File: src/rtl/ahb_sram_ctrl.sv
// ahb_sram_ctrl
//   AHB-Lite slave placed in front of a single-port synchronous SRAM macro.
//   Reads and writes both complete with zero wait states. A write's data
//   phase can fall in the same cycle as the next read's address phase. In
//   that case the write is parked in a one-entry posted-write buffer. The
//   buffer is written to the RAM in the next cycle that leaves the port free.
//
// Parameters
//   AW           RAM word-address width
//   DEPTH_WORDS  number of populated words; higher word indices are out of range
//
// Ports
//   HCLK, HRESET                 clock, asynchronous active-high reset
//   HSEL/HADDR/HTRANS/HWRITE/
//   HSIZE/HWDATA/HREADY          AHB-Lite slave inputs
//   HRDATA/HREADYOUT/HRESP       AHB-Lite slave outputs
//   RAM_EN/RAM_WE/RAM_A/RAM_Di   SRAM macro controls (Do valid one cycle after a read)
//   RAM_Do                       SRAM macro read data
//
// Build option
//   AHB_SRAM_RANGE_ERR_EN  when defined, an out-of-range access gets a
//                          two-cycle ERROR response. Otherwise out-of-range
//                          reads return zero, out-of-range writes are dropped,
//                          and HRESP is tied low.

module ahb_sram_ctrl #(
    parameter int AW          = 12,
    parameter int DEPTH_WORDS = 3072
) (
    input  logic          HCLK,
    input  logic          HRESET,
    input  logic          HSEL,
    input  logic [31:0]   HADDR,
    input  logic [1:0]    HTRANS,
    input  logic          HWRITE,
    input  logic [2:0]    HSIZE,
    input  logic [31:0]   HWDATA,
    input  logic          HREADY,
    output logic [31:0]   HRDATA,
    output logic          HREADYOUT,
    output logic          HRESP,
    output logic          RAM_EN,
    output logic [3:0]    RAM_WE,
    output logic [AW-1:0] RAM_A,
    output logic [31:0]   RAM_Di,
    input  logic [31:0]   RAM_Do
);

    localparam logic [AW:0] DEPTH_L = (AW+1)'(DEPTH_WORDS);

    // Address-phase decode
    logic          acc;
    logic [AW-1:0] ap_idx;
    logic          ap_in_range;
    logic [3:0]    ap_be;
    logic          rd_ap;

    assign acc         = HSEL & HTRANS[1] & HREADY;
    assign ap_idx      = HADDR[AW+1:2];
    assign ap_in_range = ({1'b0, ap_idx} < DEPTH_L);
    assign rd_ap       = acc & ~HWRITE & ap_in_range;

    always_comb begin
        case (HSIZE)
            3'd0:    ap_be = 4'b0001 << HADDR[1:0];
            3'd1:    ap_be = 4'b0011 << {HADDR[1], 1'b0};
            default: ap_be = 4'b1111;
        endcase
    end

    // Data-phase and posted-write buffer state
    logic          dp_read_q,  dp_read_d;
    logic          dp_write_q, dp_write_d;
    logic [AW-1:0] dp_addr_q,  dp_addr_d;
    logic [3:0]    dp_be_q,    dp_be_d;
    logic          wb_valid_q, wb_valid_d;
    logic [AW-1:0] wb_addr_q,  wb_addr_d;
    logic [3:0]    wb_be_q,    wb_be_d;
    logic [31:0]   wb_data_q,  wb_data_d;

    logic          ram_en;
    logic [3:0]    ram_we;

    always_comb begin
        dp_read_d  = dp_read_q;
        dp_write_d = dp_write_q;
        dp_addr_d  = dp_addr_q;
        dp_be_d    = dp_be_q;
        wb_valid_d = wb_valid_q;
        wb_addr_d  = wb_addr_q;
        wb_be_d    = wb_be_q;
        wb_data_d  = wb_data_q;
        ram_en     = 1'b0;
        ram_we     = 4'b0000;
        RAM_A      = '0;
        RAM_Di     = 32'h0;

        // Out-of-range transfers never open a data phase. That one rule gives
        // both "read returns zero" and "write dropped / no RAM access".
        if (HREADY) begin
            dp_read_d  = rd_ap;
            dp_write_d = acc & HWRITE & ap_in_range;
            dp_addr_d  = ap_idx;
            dp_be_d    = ap_be;
        end

        // Port priority: read address phase, then direct write, then drain.
        if (rd_ap) begin
            ram_en = 1'b1;
            RAM_A  = ap_idx;
            if (dp_write_q) begin
                wb_valid_d = 1'b1;
                wb_addr_d  = dp_addr_q;
                wb_be_d    = dp_be_q;
                wb_data_d  = HWDATA;
            end
        end else if (dp_write_q) begin
            ram_en = 1'b1;
            ram_we = dp_be_q;
            RAM_A  = dp_addr_q;
            RAM_Di = HWDATA;
        end else if (wb_valid_q) begin
            ram_en     = 1'b1;
            ram_we     = wb_be_q;
            RAM_A      = wb_addr_q;
            RAM_Di     = wb_data_q;
            wb_valid_d = 1'b0;
        end
    end

    always_ff @(posedge HCLK or posedge HRESET) begin
        if (HRESET) begin
            dp_read_q  <= 1'b0;
            dp_write_q <= 1'b0;
            dp_addr_q  <= '0;
            dp_be_q    <= 4'b0000;
            wb_valid_q <= 1'b0;
            wb_addr_q  <= '0;
            wb_be_q    <= 4'b0000;
            wb_data_q  <= 32'h0;
        end else begin
            dp_read_q  <= dp_read_d;
            dp_write_q <= dp_write_d;
            dp_addr_q  <= dp_addr_d;
            dp_be_q    <= dp_be_d;
            wb_valid_q <= wb_valid_d;
            wb_addr_q  <= wb_addr_d;
            wb_be_q    <= wb_be_d;
            wb_data_q  <= wb_data_d;
        end
    end

    // The macro must stay idle for as long as reset is held.
    assign RAM_EN = ram_en & ~HRESET;
    assign RAM_WE = HRESET ? 4'b0000 : ram_we;

    // Read data. A write posted during this read's address phase has not
    // reached the RAM yet, so its lanes are forwarded from the buffer.
    logic fwd_hit;
    assign fwd_hit = wb_valid_q & (wb_addr_q == dp_addr_q);

    genvar gi;
    generate
        for (gi = 0; gi < 4; gi++) begin : g_lane
            assign HRDATA[8*gi +: 8] = !dp_read_q ? 8'h00 :
                                       (fwd_hit & wb_be_q[gi]) ? wb_data_q[8*gi +: 8] :
                                       RAM_Do[8*gi +: 8];
        end
    endgenerate

`ifdef AHB_SRAM_RANGE_ERR_EN
    typedef enum logic [1:0] {ST_OKAY, ST_ERR1, ST_ERR2} err_state_t;
    err_state_t err_state_q, err_state_d;

    always_comb begin
        err_state_d = err_state_q;
        case (err_state_q)
            ST_OKAY, ST_ERR2: err_state_d = (acc & ~ap_in_range) ? ST_ERR1 : ST_OKAY;
            ST_ERR1:          err_state_d = ST_ERR2;
            default:          err_state_d = ST_OKAY;
        endcase
    end

    always_ff @(posedge HCLK or posedge HRESET) begin
        if (HRESET) err_state_q <= ST_OKAY;
        else        err_state_q <= err_state_d;
    end

    assign HREADYOUT = (err_state_q != ST_ERR1);
    assign HRESP     = (err_state_q != ST_OKAY);
`else
    assign HREADYOUT = 1'b1;
    assign HRESP     = 1'b0;
`endif

    // Upper address bits and HTRANS[0] carry no meaning for this slave.
    logic unused_ok;
    assign unused_ok = ^{HADDR[31:AW+2], HTRANS[0]};

endmodule
File: config.mk
export PLATFORM = ihp-sg13g2
export DESIGN_NAME = ahb_sram_ctrl
export DESIGN_NICKNAME = d
export VERILOG_FILES = /design/src/rtl/ahb_sram_ctrl.sv
export SDC_FILE = /design/constraint.sdc
export NUM_CORES = 1
export LEC_CHECK = 0
export BUFFER_PORTS_ARGS = -buffer_cell sg13g2_buf_4
export CORE_UTILIZATION = 25
export DETAILED_ROUTE_END_ITERATION = 7
export PLACE_DENSITY_LB_ADDON = 0.08
export SLEW_MARGIN = 15
export SYNTH_ARGS = -nofsm -noshare
export SYNTH_HDL_FRONTEND = slang
export SYNTH_SLANG_ARGS = --single-unit
File: constraint.sdc
create_clock -name HCLK -period 2.75 [get_ports HCLK]
set_input_delay 0.4125 -clock HCLK [delete_from_list [all_inputs] [get_ports HCLK]]
set_output_delay 0.4125 -clock HCLK [all_outputs]
set_load 0.1 [all_outputs]
==> results of run 1 <==
==> final timing paths <==
path | start | endpoint | slack [ps] | cells after the start
setup / recovery | dp_addr_q[0] | HRDATA[4] | 530 | 6
max in group asynchronous | HRESET | dp_addr_q[4] | 1560 | 5
hold / removal | HWDATA[13] | wb_data_q[13] | 310 | 2
hold reg to reg | wb_be_q[2] | wb_be_q[2] | 320 | 1
setup reg to reg | dp_write_q | wb_addr_q[10] | 1030 | 7
min in group asynchronous | HRESET | dp_be_q[1] | 480 | 2
==> worst max-delay path, delay by kind of cell (launching register included) <==
kind | cells | cell delay, ps
muxes | 1 | 230
DFF | 1 | 210
buffers and inverters | 2 | 440
and+or+nand+nor | 2 | 520
xor gates and xnor gates | 1 | 110
==> sequential cells by signal (all words and copies together), names as in the netlist <==
name	count
dp_addr_q	12
dp_be_q	4
dp_read_q	1
dp_write_q	1
wb_addr_q	12
wb_be_q	4
wb_data_q	32
wb_valid_q	1
==> cell usage in the layout, fill, tap and decap left out <==
master	count
nand3_1	3
buf_8	1
nor4_1	4
a22oi_1	19
buf_16	16
nand2_1	43
tiehi	1
nor2b_1	3
buf_4	167
buf_1	65
nor3_1	5
and2_1	64
inv_1	16
nand2_2	1
mux2_1	96
nor2_1	36
nand2b_1	5
nand4_1	2
nand3b_1	14
tielo	1
dfrbpq_1	67
a21oi_1	29
xnor2_1	12
and4_1	2
o21ai_1	18
==> metal layers <==
metal | track usage [%] | up-vias | share of wire [%]
Metal1 | - | 2089 | -
Metal2 | 15.2 | 1793 | 54
Metal3 | 10.3 | 25 | 46
Metal5 | 0 | - | 0.034
Metal4 | 0 | 2 | 0.34
==> power breakdown <==
| part | switching [mW] | internal (mW) | total (mW) |
|---|---|---|---|
| Clock | 0.374 | 0.883 | 1.26 |
| Sequential | 0.0524 | 1.44 | 1.50 |
| Combinational | 0.243 | 0.188 | 0.431 |
==> cells by family after synthesis <==
| logic type | after synthesis | share of synthesized area [%] |
|---|---|---|
| AND/OR/NAND/NOR | 182 | 20.3 |
| flip-flops | 67 | 42.0 |
| multiplexers | 96 | 22.3 |
| buffers and inverters | 45 | 4.92 |
| AO/OA/AOI/OAI | 66 | 8.10 |
| other | 2 | 0.186 |
| XOR/XNOR | 12 | 2.23 |
==> cell type report <==
class,count,share of cell area (%)
inverters,3,0.146
repair buffers,232,25.9
clock inverters,13,0.634
tie cells,2,0.130
clock buffers,17,6.71
multi-input cells,356,37.0
flip-flops and latches,67,29.4
==> metrics.txt, run 1 <==
outcome=complete, but fails checks; failing checks=max-fanout violations; setup TNS=0 ps; crit path max fanout=8; Leak=1300 nW; Die H=212 um; top cells by area, synth=dfrbpq_1, mux2_1, and2_1; final instance area=11,200 um^2; CP startpoint kind=flop; Metal3 wire len=9510 um; critical path cell sequence=xnor2_1 -> nand4_1 -> nor4_1 -> buf_1 -> mux2_1 -> buf_4; hold_ws=315 ps; clock tree sinks=67; Detail Placement HPWL=17,100 um; WL Metal4=70 um; Root Buffer=buf_8; HP Class=in2reg; maximum clock frequency=450 MHz; final WL=20,700 um; Slew Limit Fails=0; FF+latch count, synth=67; CP Data Arrival Time=1810 ps; Initial Util=25.5%; total CTS buffers=17; clock buffer depth=2; register area=3280 um^2; Net Count, Synth=576; Post-Syn Instances=470; GRT Util Overall=6.25%; site row count=46; WP data required=2340 ps; synth cell count leaders=mux2_1, dfrbpq_1, and2_1; Final Hold Fails=0; DR vias/cell=5.67; Synth Cell Area=7810 um^2; post-synth top area share=42.0%; Fillers=1,987; first-pass GRT wire length=31,400 um; Cell Area, Placed=10,300 um^2; placed cells=660; crit path kind=reg2out; Metal2 wire length=11,100 um; Die Wd=212 um; register area share after synthesis=42.0%; Antenna Nets Post-Route=0; n_taps=0; Final Wtd Congestion=0.504; number of gates resized after cts=0; CTS tree=done; Unique masters post-synth=24; PnR worst setup slack=528 ps; die footprint=44,900 um^2; fin cells=690; Worst-path clk slew=30 ps; Crit. End Element=output pin; Worst VDD drop=0.00429 V; Clk Latency, worst-skew pair=290 ps; most numerous cell in the Yosys netlist=mux2_1; area leader, netlist=dfrbpq_1; main flop type after synthesis=dfrbpq_1; share of layout cells above drive strength 1=26.8%; max-fanout violation count=1; Yosys warnings=1; nets=785; Pwr Density=285 nW/um^2; Tcrit/Tclk final=80.8%; vias=3,909; Max-Cap Viols=0; Power Total=3.19 mW; DRT Pass-1 Iters=4; RSZ-0062 raised after global routing=false; setup bufs post-CTS=0; area delta synth->final=42.8%; Port Buffer Count=167; Antenna Cells=0; Initial DRC Count=147; setup violators final=0; Post-Route Utilization=36.4%; Worst Max-Slew Pin Slew=414 ps; Worst path slowest cell=nand4_1; largest net degree at the start of global routing=17; post-layout min period=2220 ps; H-tree depth=4; Slew headroom=83.5%; vias in the first global route=4,337; Overflow after GRT=0; Avg Cell Area, Syn=16.6 um^2; DRC=0; Place WS=711 ps; Wirelength per Cell=30.0 um; Core Footprint=30,600 um^2; critical path's largest stage delay=310 ps; hold buffer count at cts=0; Boundary Pins=189; initial antenna violation count=0; multi-input logic area=4130 um^2; Setup Skew=2.26 ps
(Power assumes the default switching activity.)
==> run 2, diff against run 1 <==
Clock period 2.75 ns to 2 ns, I/O delays scaled along.
==> run 2 against run 1 <==
Net effect: the flow still finishes with violations (max-fanout violations); die area stayed put; global-route usage is 0.067 points lower; first-iteration DRC count is 6.1% lower; clock skew decreased by 1.3 ps; sequential share of layout area is 0.55 points lower; critical endpoint is now HRDATA[17].
==> metrics.txt, run 2 (synthesized netlist as in run 1, its figures left out) <==
Overflow after GRT=0; outcome=complete, but fails checks; final WL=20,400 um; area delta synth->final=45.6%; Die Wd=212 um; fin cells=693; Reg power frac=47.0%; Regs by FF count=wb_data_q x32, dp_addr_q x12, wb_addr_q x12; setup slack, reg-to-reg=730 ps; Leak=1290 nW; cell depth of the worst flop-to-flop path=5; Root Buffer=buf_8; vias=3,924; n_taps=0; Antenna Nets Post-Route=0; critical path's largest stage delay=210 ps; max reg flops=32; Worst path slowest cell=dfrbpq_1; crit path kind=reg2out; crit path max fanout=8; gr busiest metal=Metal2; PnR worst setup slack=170 ps; Initial Util=25.5%; clock tree sinks=67; CP startpoint kind=flop; DR vias/cell=5.66; Detail Placement HPWL=16,900 um; Worst VDD drop=0.00401 V; DRC=0; Wirelength per Cell=29.4 um; Biggest register=wb_data_q; Slew headroom=90.6%; Cell Area, Placed=10,400 um^2; hold buffer count at cts=0; Clk Latency, worst-skew pair=290 ps; hold_ws=198 ps; GR Util Metal2=15.2%; Initial DRC Count=138; clock buffer depth=2; nets=788; initial antenna violation count=0; GRT Util Overall=6.18%; final instance area=11,400 um^2; first-pass GRT wire length=30,700 um; share of layout cells above drive strength 1=29.9%; placed cells=660; Metal4 usage=0%; Worst path most repeated cell=buf_4; Die H=212 um; Setup Skew=1.01 ps; total CTS buffers=17; internal power=3.47 mW; Antenna Cells=0; r2r endpoint=wb_be_q[3]; setup violators final=0; Tcrit/Tclk final=91.5%; Fillers=1,973; site row count=46; Final Hold Fails=0; Port Buffer Count=167; CTS tree=done; vias in the first global route=4,314; setup TNS=0 ps; Worst Max-Slew Pin Slew=236 ps; Core Footprint=30,600 um^2; Max-Cap Viols=0; most frequent cells in the layout=buf_4, mux2_1, dfrbpq_1, and2_1, buf_1; CP Data Arrival Time=1530 ps; Crit. End Element=output pin; failing checks=max-fanout violations; sw frac=20.8%; largest net degree at the start of global routing=17; Place WS=163 ps; depth of the worst hold-timing path=2; H-tree depth=4; Final Wtd Congestion=0.505; most common cell after layout, fill and taps aside=buf_4; die footprint=44,900 um^2; Hold EP=dp_addr_q[2]; post-layout min period=1830 ps; Worst-path clk slew=30 ps; clock share of power=39.2%; combinational power share=13.8%; launching point of the worst reg2reg path=dp_write_q; hold path startpoint=HADDR[4]; Metal3 usage=10.0%; Pwr Density=385 nW/um^2; WP data required=1700 ps; maximum clock frequency=546 MHz; max-fanout violation count=1; Slew Limit Fails=0; Boundary Pins=189; HP Class=in2reg; DRT Pass-1 Iters=4; critical path cell sequence=xnor2_1 -> nand3_1 -> buf_4 -> nor4_2 -> buf_4 -> mux2_1 -> buf_4; NetSw=0.912 mW
-- run 2: final cells by class --
class,count,area (um^2),area share [%]
clock inverters,13,70.8,0.622
repair buffers,235,3060,26.9
tie cells,2,14.5,0.128
flip-flops and latches,67,3280,28.9
clock buffers,17,749,6.59
inverters,3,16.3,0.144
multi-input cells,356,4180,36.7
-- run 2: layer usage --
layer / vias to the layer above / wire length, um
Metal1: 2105 / -
Metal5: - / 0
Metal3: 14 / 9300
Metal2: 1805 / 11000
Metal4: 0 / 52
-- run 2: worst max path at each step --
stage	cells after the start	startpoint	endpoint	slack, ps
after CTS	6	dp_addr_q[4]	HRDATA[5]	0.09
after floorplan	5	HREADY	RAM_WE[0]	80
after detailed placement	6	dp_addr_q[0]	HRDATA[18]	160
final	7	dp_addr_q[2]	HRDATA[17]	170
after global routing	7	dp_addr_q[1]	HRDATA[17]	-10
after global placement	6	dp_addr_q[0]	HRDATA[31]	190
-- run 2: critical path: cells and delay by family, from the launching register on --
| family | cells | cell delay, ps |
|---|---|---|
| xor+xnor | 1 | 110 |
| buf+inv | 3 | 440 |
| flops | 1 | 210 |
| mux | 1 | 180 |
| simple gates | 2 | 280 |
-- run 2: power groups by stage --
stage	Sequential, mW	Combinational [mW]	Clock, mW
final	2.06	0.605	1.72
after global routing	2.07	0.646	1.82
after CTS	2.06	0.603	1.76
after detailed placement	2.07	0.598	0
after global placement	2.07	0.598	0
after floorplan	2.05	0.383	0
-- run 2: metrics by stage --
step,power [mW],utilization [%]
after floorplan,2.43,-
after global placement,2.67,34.0
after detailed placement,2.67,34.0
after CTS,4.42,36.8
after global routing,4.54,37.1
final,4.38,37.1
-- run 2: what timing repair did --
action | 4_1_cts | 5_1_grt
setup buffers | 1 | 2
endpoints found under the hold margin | 0 | 0
endpoints found under the setup margin | 32 | 34
pin swaps | 2 | 2
gates resized for setup | 4 | 9
